<file path="src/rtl/dmem_arbiter.sv">
// Two-port arbiter sharing a single-port synchronous data RAM between the core (port 0) and a secondary requester (port 1).
// Optional feature: define DMEM_ARB_STARVE_EN to add the port-1 starvation counter and forced grant.
module dmem_arbiter #(
    parameter int ADDR_W       = 6,
    parameter int DATA_W       = 32,
    parameter int STARVE_LIMIT = 4
) (
    input  logic              clk,
    input  logic              reset,
    input  logic              m0_req,
    input  logic              m0_we,
    input  logic [ADDR_W-1:0] m0_addr,
    input  logic [DATA_W-1:0] m0_wdata,
    input  logic              m1_req,
    input  logic              m1_we,
    input  logic [ADDR_W-1:0] m1_addr,
    input  logic [DATA_W-1:0] m1_wdata,
    output logic              m0_gnt,
    output logic              m1_gnt,
    output logic              m0_rvalid,
    output logic              m1_rvalid,
    output logic [DATA_W-1:0] m0_rdata,
    output logic [DATA_W-1:0] m1_rdata,
    output logic              mem_en,
    output logic              mem_we,
    output logic [ADDR_W-1:0] mem_addr,
    output logic [DATA_W-1:0] mem_wdata,
    input  logic [DATA_W-1:0] mem_rdata
);

    logic [1:0] rsel_q, rsel_d;
    logic       force_m1;

`ifdef DMEM_ARB_STARVE_EN
    logic [3:0] starve_cnt_q, starve_cnt_d;

    assign force_m1 = m1_req && (starve_cnt_q >= 4'(STARVE_LIMIT));

    always_comb begin
        starve_cnt_d = starve_cnt_q;
        if (!m1_req || m1_gnt) begin
            starve_cnt_d = 4'd0;
        end else if (starve_cnt_q != 4'hF) begin
            starve_cnt_d = starve_cnt_q + 4'd1;
        end
    end

    always_ff @(posedge clk or negedge reset) begin
        if (!reset) begin
            starve_cnt_q <= 4'd0;
        end else begin
            starve_cnt_q <= starve_cnt_d;
        end
    end
`else
    assign force_m1 = 1'b0;
`endif

    // Grants are suppressed while reset is held so no RAM strobe escapes during reset.
    always_comb begin
        m0_gnt = 1'b0;
        m1_gnt = 1'b0;
        if (reset) begin
            if (force_m1) begin
                m1_gnt = 1'b1;
            end else if (m0_req) begin
                m0_gnt = 1'b1;
            end else if (m1_req) begin
                m1_gnt = 1'b1;
            end
        end
    end

    always_comb begin
        mem_en    = m0_gnt | m1_gnt;
        mem_we    = 1'b0;
        mem_addr  = '0;
        mem_wdata = '0;
        if (m0_gnt) begin
            mem_we    = m0_we;
            mem_addr  = m0_addr;
            mem_wdata = m0_wdata;
        end else if (m1_gnt) begin
            mem_we    = m1_we;
            mem_addr  = m1_addr;
            mem_wdata = m1_wdata;
        end
    end

    // One-hot record of which port owns the read data arriving next cycle.
    always_comb begin
        rsel_d = {m1_gnt & ~m1_we, m0_gnt & ~m0_we};
    end

    always_ff @(posedge clk or negedge reset) begin
        if (!reset) begin
            rsel_q <= 2'b00;
        end else begin
            rsel_q <= rsel_d;
        end
    end

    assign m0_rvalid = rsel_q[0];
    assign m1_rvalid = rsel_q[1];
    assign m0_rdata  = rsel_q[0] ? mem_rdata : '0;
    assign m1_rdata  = rsel_q[1] ? mem_rdata : '0;

endmodule

</file>
<file path="config.mk">
export PLATFORM = ihp-sg13g2
export DESIGN_NAME = dmem_arbiter
export DESIGN_NICKNAME = d
export VERILOG_FILES = /design/src/rtl/dmem_arbiter.sv
export SDC_FILE = /design/constraint.sdc
export NUM_CORES = 1
export LEC_CHECK = 0
export ABC_CLOCK_PERIOD_IN_PS = 1400
export CAP_MARGIN = 20
export CORE_AREA = 25 25 115 92
export DETAILED_ROUTE_END_ITERATION = 6
export DIE_AREA = 0 0 140 117
export DONT_BUFFER_PORTS = 1
export GPL_TIMING_DRIVEN = 0
export PLACE_DENSITY_LB_ADDON = 0.1
export RECOVER_POWER = 100
export SLEW_MARGIN = 20
export SYNTH_ARGS = -nofsm -noshare
export SYNTH_HDL_FRONTEND = slang
export SYNTH_SLANG_ARGS = --single-unit
</file>
<file path="constraint.sdc">
create_clock -name clk -period 1.4 [get_ports clk]
set_clock_uncertainty 0.15 [all_clocks]
set_input_delay 0.07 -clock clk [delete_from_list [all_inputs] [get_ports clk]]
set_output_delay 0.07 -clock clk [all_outputs]
set_load 0.02 [all_outputs]
</file>
Word-level counts from Yosys, hierarchy flattened
Index checks and enable logic that the tools add are counted.
{"block": "word_totals", "input_bits": 114, "wordCells": 19, "output_inout_bits": 108, "reg_bits": 2}
{"block": "op_classes", "n_bitwise": 5, "mux": 13}
{"cell": "2-to-1 mux 32 bit", "n": 4}
{"cell": "2-to-1 mux 6 bit", "n": 2}
{"cell": "2-to-1 mux 1 bit", "n": 7}
{"cell": "bitwise AND 1 bit", "n": 2}
{"cell": "NOT 1 bit", "n": 2}
{"cell": "OR 1 bit", "n": 1}

Longest topological paths before layout
Gate-level depths: netlist of run 1.
{"block": "logic_depth", "word_depth": 5, "mapped_depth": 4}

Worst setup path before layout of run 1
No wires, ideal clock.
{"block": "synth_path", "kind": "register -> output", "startpoint": "register rsel_q[0]", "endpoint": "output m0_rdata[10]", "path_slack_ns": 0.587, "stages_incl_launch_ff": 4, "arrival_time_ns": 0.593, "cell_sequence": "dfrbpq_1 -> buf_1 -> buf_2 -> and2_1"}
{"block": "synth_via", "elab_chain_cells": 1}
{"item": "from (decl)", "line_no": "31", "source": "logic [1:0] rsel_q, rsel_d;"}
{"item": "from (signal assigned)", "line_no": "99", "source": "rsel_q <= rsel_d;"}
{"item": "2-to-1 mux 32 bit", "line_no": "105", "source": "assign m0_rdata = rsel_q[0] ? mem_rdata : '0;"}
{"item": "to (decl)", "line_no": "22", "source": "output logic [DATA_W-1:0] m0_rdata,"}
No other way between the ends.

Worst setup path after layout of run 1
{"block": "layout_path", "startpoint": "register rsel_q[0]", "endpoint": "output m0_rdata[27]"}
The elaborated chain is that of the path after synthesis.

==> reports/results.ini, run 1 <==
[logic_synthesis]
synth.distinct_cells=13
ys_ff_latch=2
yosys_warnings=1
synth_fp_nets=330
syn_inst=216
synth.cell_area_um2=2110
avgSynthCellArea_um2=9.75
ys_seq_area_share_pct=4.65

[worst_hold_path]
hold_class=in -> out

[cells_and_area]
stdcell_count=245
n_antenna_cell=0
layout-drive-gt1-share_pct=3.27
largest_reg_flops=2
top_register=rsel_q
nets=361
largest_registers=rsel_q x2
areaGrowthSynthToFinish_pct=9.73

[drt]
drtIter0Drc=111
wire_per_inst_um=43.7
via_per_inst=6.09
routed_wl_um=10700
firstDrtPassIters=4
drc_errors=0
routed-via-count=1491
postRouteAntennaNets=0

[pwr]
power_density_nw_per_um2=186
power_leakage_uw=0.223
total_power_uw=431
worst_ir_drop_vdd_v=0.000712

[critical_path]
critPathRequiredTime_ns=1.18
cp_data_arrival_time_ns=0.97
cp_max_fo=8
crit_path_end_kind=output port
critPathKind=reg -> out
worst_setup_path_start_kind=flip-flop

[clock_tree]
postCtsSetupBuffers=0
tritoncts=built
cts_resized=0
h-tree-depth=1
cts_sinks=2
clockRootBuffer=buf_4
ctsHoldBuffers=3
cts_made_buffers=3
clk_pin_slew_ns=0.02
cts.path.max_buffers=2

[placement]
numPlacedInstances=238
port_buffers=0
place_ws_ns=0.267
routabilityCongestion=0.687
hpwl_um=9920

[sta]
relSlewSlack_pct=86.9
tightest_slew_ns=0.328
tns_ns=0
layout_min_cycle_time_ns=1.19
grt_setup_unrepaired=false
slew_violations=0
fanout_violations=0
setup_viol=0
fmax_ghz=0.841
hold_viol=0
fin_crit_sh_pct=84.9
setup_ws_ns=0.212

[floorplanning]
ioPinCount=222
die_x_um=140
start_util_pct=36.7
core_um2=5740
num_rows=17
die-area_um2=16400
die_height_um=117
well_tap_count=0

[global_routing]
gr-usage-metal3_pct=14.3
gr-usage-metal4_pct=0
grt_pass1_vias=1595
top_usage_layer=Metal2
antenna_found_initial=0
use_metal2_pct=19.6
grt-ovfl-total=0
grt_pass1_wl_um=14500
grt_max_degree=11
grt.total_usage_pct=8.33

[flow_run]
maxCapViolCount=0

[status]
status=complete, no violations

==> cell usage after synthesis <==
cell,count,area [um2]
nor3_2,1,16.3
nand2b_1,39,354
and2_1,65,590
nand2_2,1,10.9
dfrbpq_1,2,98.0
nand3_1,39,354
nor2b_1,1,9.07
buf_1,13,94.3
nor2_1,1,7.26
buf_2,7,63.5
o21ai_1,40,363
buf_8,6,142
inv_1,1,5.44
==> layout by cell type, fill, tap and decap left out, drive strengths merged <==
| cell type | Yosys | final |
|---|---|---|
| nand3 | 39 | 39 |
| buf | 26 | 52 |
| nand2b | 39 | 39 |
| inv | 1 | 1 |
| o21ai | 40 | 40 |
| nand2 | 1 | 1 |
| nor2 | 1 | 1 |
| dlygate4sd3 | 0 | 3 |
| and2 | 65 | 65 |
| dfrbpq | 2 | 2 |
| nor2b | 1 | 1 |
| nor3 | 1 | 1 |
==> worst paths after layout <==
kind / endpoint / startpoint / depth (start not counted)
max in group asynchronous: rsel_q[0] / reset / 1
min: m0_rdata[2] / mem_rdata[2] / 1
max: m0_rdata[27] / rsel_q[0] / 4
min in group asynchronous: rsel_q[1] / reset / 1
==> per-layer routing <==
metal | vias to the layer above | wire length [um]
Metal5 | - | 0
Metal4 | 0 | 32
Metal3 | 14 | 5300
Metal2 | 713 | 5380
Metal1 | 764 | -
==> power breakdown <==
part	total [uW]	switching (uW)	internal, uW
registers	81.4	1.77	79.6
logic	252	168	84.3
clock network	97.3	19.8	77.4
==> metrics by stage <==
stage               area [um2]  hold slack (ns)  util, %
floorplan                 2110          -0.0272        -
global placement          2110          -0.0171     36.7
detailed placement        2270          -0.0126     39.5
CTS                       2360           0.0977     41.1
global route              2310           0.0995     40.3
finish                    2310           0.0933     40.3
==> worst max-delay path, stage by stage (launching register included) <==
cell and delay, ns:
dfrbpq_1 0.23, buf_1 0.14, buf_1 0.10, buf_1 0.15, and2_1 0.20
==> logic make-up after synthesis <==
kind of cell           share of synthesized area [%]
DFF                                             4.65
AOI/OAI and AO/OA                               17.2
buffers and inverters                           14.5
and+or+nand+nor                                 63.7
==> layout make-up <==
| cell class | instances | area, um2 |
|---|---|---|
| fillers | 408 | 3430 |
| multi-input cells | 187 | 1690 |
| plain buffers | 26 | 256 |
| repair buffers | 26 | 216 |
| flip-flops and latches | 2 | 98.0 |
| clock buffers | 3 | 43.5 |
| inverters | 1 | 5.44 |
No activity file was read; power rests on OpenSTA's default activity.
==> run 2, diff against run 1 <==
--- a/config.mk
+++ b/config.mk
@@ -5,7 +5,7 @@
 export SDC_FILE = /design/constraint.sdc
 export NUM_CORES = 1
 export LEC_CHECK = 0
-export ABC_CLOCK_PERIOD_IN_PS = 1400
+export ABC_CLOCK_PERIOD_IN_PS = 1000
 export CAP_MARGIN = 20
 export CORE_AREA = 25 25 115 92
 export DETAILED_ROUTE_END_ITERATION = 6
==> constraint.sdc (replaced) <==
create_clock -name clk -period 1 [get_ports clk]
set_clock_uncertainty 0.15 [all_clocks]
set_input_delay 0.05 -clock clk [delete_from_list [all_inputs] [get_ports clk]]
set_output_delay 0.05 -clock clk [all_outputs]
set_load 0.02 [all_outputs]
==> reports/results.ini, run 2 (synthesized netlist as in run 1, its figures left out) <==
[clock_tree]
clockRootBuffer=buf_4  ; unchanged
cts_sinks=2  ; unchanged
cts.path.max_buffers=2  ; unchanged
h-tree-depth=1  ; unchanged
clk_pin_slew_ns=0.02  ; about the same
tritoncts=built  ; unchanged
cts_made_buffers=3  ; unchanged

[sta]
fin_crit_sh_pct=97.3
fanout_violations=0  ; unchanged
setup_ws_ns=0.0275  ; was 0.212 ns
slew_violations=0  ; unchanged
tightest_slew_ns=0.322  ; was 0.328 ns
grt_setup_unrepaired=true  ; was false
setup_viol=0  ; unchanged
fmax_ghz=1.03
tns_ns=0  ; unchanged
hold_viol=0  ; unchanged
relSlewSlack_pct=87.2  ; was 86.9%
layout_min_cycle_time_ns=0.973

[placement]
port_buffers=0  ; unchanged
placed_cell_area_um2=2270  ; unchanged
routabilityCongestion=0.687  ; unchanged
place_ws_ns=-0.0928  ; was 0.267 ns
hpwl_um=9920  ; unchanged

[global_routing]
antenna_found_initial=0  ; unchanged
grt_pass1_vias=1614  ; was 1595
top_usage_layer=Metal2  ; unchanged
gr-usage-metal3_pct=14.3  ; about the same
grt_max_degree=11  ; unchanged
grt.total_usage_pct=8.58  ; was 8.33%
gr-usage-metal4_pct=0  ; unchanged
grt-ovfl-total=0  ; unchanged
grt_pass1_wl_um=15000  ; was 14500 um
use_metal2_pct=20.7  ; was 19.6%

[drt]
drc_errors=0  ; unchanged
firstDrtPassIters=4  ; unchanged
routed-via-count=1535  ; was 1491
postRouteAntennaNets=0  ; unchanged
routed_wl_um=11200  ; was 10700 um
drtIter0Drc=104  ; was 111
via_per_inst=6.16  ; was 6.09
wire_per_inst_um=44.9  ; was 43.7 um

[floorplanning]
num_rows=17  ; unchanged
die_height_um=117  ; unchanged
ioPinCount=222  ; unchanged
die-area_um2=16400  ; unchanged
core_um2=5740  ; unchanged
start_util_pct=36.7  ; unchanged
well_tap_count=0  ; unchanged
die_x_um=140  ; unchanged

[cells_and_area]
n_antenna_cell=0  ; unchanged
layout_commonest_cell=and2_2  ; was and2_1
final_cell_mix=48 x and2_2, 40 x o21ai_1, 39 x nand2b_1, 39 x nand3_1, 20 x buf_1  ; was 65 x and2_1, 44 x buf_1, 40 x o21ai_1
fin_util_pct=46.9  ; was 40.3%
top_register=rsel_q  ; unchanged
largest_registers=rsel_q x2  ; unchanged
layout-drive-gt1-share_pct=34.9  ; was 3.27%
final_cell_area_um2=2690  ; was 2310 um2
largest_reg_flops=2  ; unchanged
nets=365  ; was 361
areaGrowthSynthToFinish_pct=27.8  ; was 9.73%

[critical_path]
path_common_cell=buf_8  ; was buf_1
critPathKind=reg -> out  ; unchanged
cp_data_arrival_time_ns=0.77  ; was 0.97 ns
cp_top_family=buffers and inverters  ; unchanged
critPathRequiredTime_ns=0.80  ; was 1.18 ns
worst_setup_path_start_kind=flip-flop  ; unchanged
cp_max_fo=8  ; unchanged
critPathSlowestCell=dfrbpq_2  ; was dfrbpq_1
crit_path_end_kind=output port  ; unchanged
crit_chain=buf_8 > buf_2 > buf_8 > and2_2  ; was buf_1 > buf_1 > buf_1 > and2_1
critPathBufInv=3  ; unchanged
cpPeakStageDelay_ns=0.22  ; was 0.23 ns

[flow_run]
maxCapViolCount=0  ; unchanged

[pwr]
power_density_nw_per_um2=245  ; was 186 nW/um2
power_leakage_uw=0.211  ; was 0.223 uW
worst_ir_drop_vdd_v=0.00149  ; was 0.000712 V
total_power_uw=659  ; was 431 uW

[worst_hold_path]
hold_class=in -> out  ; unchanged

[status]
status=complete, no violations  ; unchanged

[run 2: cell count changes in the layout (fill, tap and decap cells not counted), sizes merged]
cell  change
buf       +4
[run 2: worst paths after layout]
path                         startpoint            to  depth (start not counted)
min in group asynchronous         reset     rsel_q[1]                          1
hold / removal             mem_rdata[9]   m0_rdata[9]                          1
setup / recovery              rsel_q[0]  m0_rdata[11]                          4
max in group asynchronous         reset     rsel_q[0]                          1
[run 2: area by class of cell]
class / count / area, um2
clock buffers: 3 / 43.5
repair buffers: 31 / 403
plain buffers: 25 / 356
flip-flops and latches: 2 / 102
fillers: 389 / 3040
multi-input cells: 187 / 1780
inverters: 1 / 5.44
[run 2: where the power goes]
group          switching (uW)  total (uW)  internal (uW)
combinational             241         406            165
sequential               3.13         116            113
clock                    28.9         137            108
total                     273         659            386
[run 2: routing by layer]
layer	wire [um]	up-vias
Metal1	-	777
Metal2	5790	740
Metal3	5320	18
Metal4	74	0
Metal5	0	-
[run 2: per-stage QoR]
stage | hold slack (ns) | instances
global placement | -0.0371 | 216
CTS | 0.0446 | 245
global route | 0.0459 | 249
floorplan | -0.0472 | 216
detailed placement | -0.0326 | 238
finish | 0.0416 | 249
[run 2: what timing repair did]
action	CTS	global route
hold buffers	3	0
hold endpoints to repair	4	0
pin swaps	12	14
endpoints found under the setup margin	83	78
setup buffers	1	4
resized for setup	59	32
==> run 3, diff against run 2 <==
--- a/config.mk
+++ b/config.mk
@@ -5,11 +5,12 @@
 export SDC_FILE = /design/constraint.sdc
 export NUM_CORES = 1
 export LEC_CHECK = 0
+export ABC_AREA = 1
 export ABC_CLOCK_PERIOD_IN_PS = 1000
 export CAP_MARGIN = 20
-export CORE_AREA = 25 25 115 92
+export CORE_AREA = 25 25 122 96
 export DETAILED_ROUTE_END_ITERATION = 6
-export DIE_AREA = 0 0 140 117
+export DIE_AREA = 0 0 147 121
 export DONT_BUFFER_PORTS = 1
 export GPL_TIMING_DRIVEN = 0
 export PLACE_DENSITY_LB_ADDON = 0.1
==> reports/results.ini, run 3 <==
[drt]
routed-via-count=1433  ; was 1535
drc_errors=0  ; unchanged
drtIter0Drc=68  ; was 104
firstDrtPassIters=4  ; unchanged
routed_wl_um=10400  ; was 11200 um
wire_per_inst_um=35.2  ; was 44.9 um
via_per_inst=4.86  ; was 6.16
postRouteAntennaNets=0  ; unchanged

[status]
status=complete, no violations  ; unchanged

[logic_synthesis]
synth_top_area_share_pct=35.9  ; was 28.0%
ys_ff_latch=2  ; unchanged
ys_top_cells_by_area=nand2_2 36%, nand2_1 31%, inv_1 14%  ; was and2_1 28%, o21ai_1 17%, nand2b_1 17%
yosys_warnings=1  ; unchanged
synth_top_area_cell=nand2_2  ; was and2_1
avgSynthCellArea_um2=8.93  ; was 9.75 um2
yosysMostFrequentCell=nand2_1  ; was and2_1
syn_inst=272  ; was 216
netlist_top_cells_count=104 x nand2_1, 80 x nand2_2, 64 x inv_1  ; was 65 x and2_1, 40 x o21ai_1, 39 x nand2b_1, 39 x nand3_1, 13 x buf_1
synth.distinct_cells=12  ; was 13
synth.cell_area_um2=2430  ; was 2110 um2
synth_fp_nets=386  ; was 330
synth_flop_cell=dfrbpq_1  ; unchanged
ys_seq_area_share_pct=4.04  ; was 4.65%

[sta]
fmax_ghz=1.02  ; was 1.03 GHz
relSlewSlack_pct=90.9  ; was 87.2%
fin_crit_sh_pct=98.3  ; was 97.3%
fanout_violations=0  ; unchanged
hold_viol=0  ; unchanged
setup_viol=0  ; unchanged
slew_violations=0  ; unchanged
layout_min_cycle_time_ns=0.983  ; was 0.973 ns
tightest_slew_ns=0.229  ; was 0.322 ns
grt_setup_unrepaired=true  ; unchanged
whs_ns=0.0165  ; was 0.0416 ns

[global_routing]
grt.total_usage_pct=7.25  ; was 8.58%
grt_pass1_vias=1460  ; was 1614
antenna_found_initial=0  ; unchanged
grt_max_degree=9  ; was 11
grt_pass1_wl_um=13300  ; was 15000 um
grt-ovfl-total=0  ; unchanged

[floorplanning]
ioPinCount=222  ; unchanged
die_x_um=147  ; was 140 um
die-area_um2=17800  ; was 16400 um2
num_rows=18  ; was 17
die_height_um=121  ; was 117 um
core_um2=6560  ; was 5740 um2
start_util_pct=37.0  ; was 36.7%
well_tap_count=0  ; unchanged

[cells_and_area]
nets=411  ; was 365
layout_commonest_cell=nand2_1  ; was and2_2
stdcell_count=295  ; was 249
final_cell_mix=100 x nand2_1, 84 x nand2_2, 47 x inv_2  ; was 48 x and2_2, 40 x o21ai_1, 39 x nand2b_1, 39 x nand3_1, 20 x buf_1
top_register=rsel_q  ; unchanged
fin_util_pct=44.8  ; was 46.9%
fillerInstances=424  ; was 389
largest_registers=rsel_q x2  ; unchanged
largest_reg_flops=2  ; unchanged
final_cell_area_um2=2940  ; was 2690 um2
n_antenna_cell=0  ; unchanged
areaGrowthSynthToFinish_pct=21.2  ; was 27.8%
layout-drive-gt1-share_pct=54.6  ; was 34.9%

[placement]
routabilityCongestion=0.634  ; was 0.687
numPlacedInstances=286  ; was 238
placed_cell_area_um2=2530  ; was 2270 um2
hpwl_um=9340  ; was 9920 um
port_buffers=0  ; unchanged

[pwr]
power_leakage_uw=0.253  ; was 0.211 uW
worst_ir_drop_vdd_v=0.00268  ; was 0.00149 V
power_density_nw_per_um2=206  ; was 245 nW/um2

[critical_path]
crit_path_end_kind=output port  ; unchanged
critPathKind=reg -> out  ; unchanged
critPathRequiredTime_ns=0.80  ; about the same
cp_data_arrival_time_ns=0.78  ; was 0.77 ns
cp_max_fo=8  ; unchanged
worst_setup_path_start_kind=flip-flop  ; unchanged

[clock_tree]
cts.path.max_buffers=2  ; unchanged
cts_sinks=2  ; unchanged
clk_pin_slew_ns=0.02  ; about the same
clockRootBuffer=buf_4  ; unchanged
cts_made_buffers=3  ; unchanged
h-tree-depth=1  ; unchanged
tritoncts=built  ; unchanged

[flow_run]
maxCapViolCount=0  ; unchanged

[worst_hold_path]
hold_class=in -> out  ; unchanged

run 3: stage by stage:
stage	power (uW)	TNS, ns	setup WS [ns]
floorplan	370	0	0.206
global placement	418	0	0.0906
detailed placement	427	-1.08	-0.0497
CTS	603	0	0.00102
global route	643	-0.506	-0.0292
finish	606	0	0.0167
run 3: kinds of logic after synthesis:
kind of cell | Yosys count | synth area share [%]
simple gates | 187 | 68.2
flops | 2 | 4.04
buf+inv | 83 | 27.8
run 3: final cells by class:
cell class / count / area (um2) / area share [%]
inverters: 66 / 461 / 15.7
multi-input cells: 187 / 1670 / 56.8
repair buffers: 21 / 305 / 10.4
flip-flops and latches: 2 / 102 / 3.45
plain buffers: 16 / 361 / 12.3
clock buffers: 3 / 43.5 / 1.48
run 3: critical path, stage by stage, from the launching register on:
cell	delay, ns
dfrbpq_2	0.23
buf_8	0.10
buf_2	0.09
buf_8	0.08
nand2_1	0.06
inv_2	0.07
run 3: final timing paths:
path,to,slack [ns],start,depth (start not counted)
worst max-delay path,m1_rdata[17],0.02,rsel_q[1],5
worst min-delay path,m0_rdata[5],0.02,mem_rdata[5],2
max in group asynchronous,rsel_q[0],0.42,reset,1
min in group asynchronous,rsel_q[1],0.25,reset,1
run 3: where the power goes:
part	internal, uW	switching (uW)
logic	126	226
registers	113	3.31
clock network	108	30.2
run 3: what timing repair did:
item / CTS / global route
resized for setup: 68 / 19
endpoints found under the setup margin: 54 / 48
hold buffers: 6 / 0
endpoints found under the hold margin: 4 / 0
setup buffers: 1 / 0
run 3: routing by layer:
layer / wire (um) / track usage (%) / up-vias
Metal5: 0 / 0 / -
Metal1: - / - / 788
Metal3: 4750 / 12.1 / 11
Metal4: 75 / 0 / 0
Metal2: 5550 / 17.6 / 634
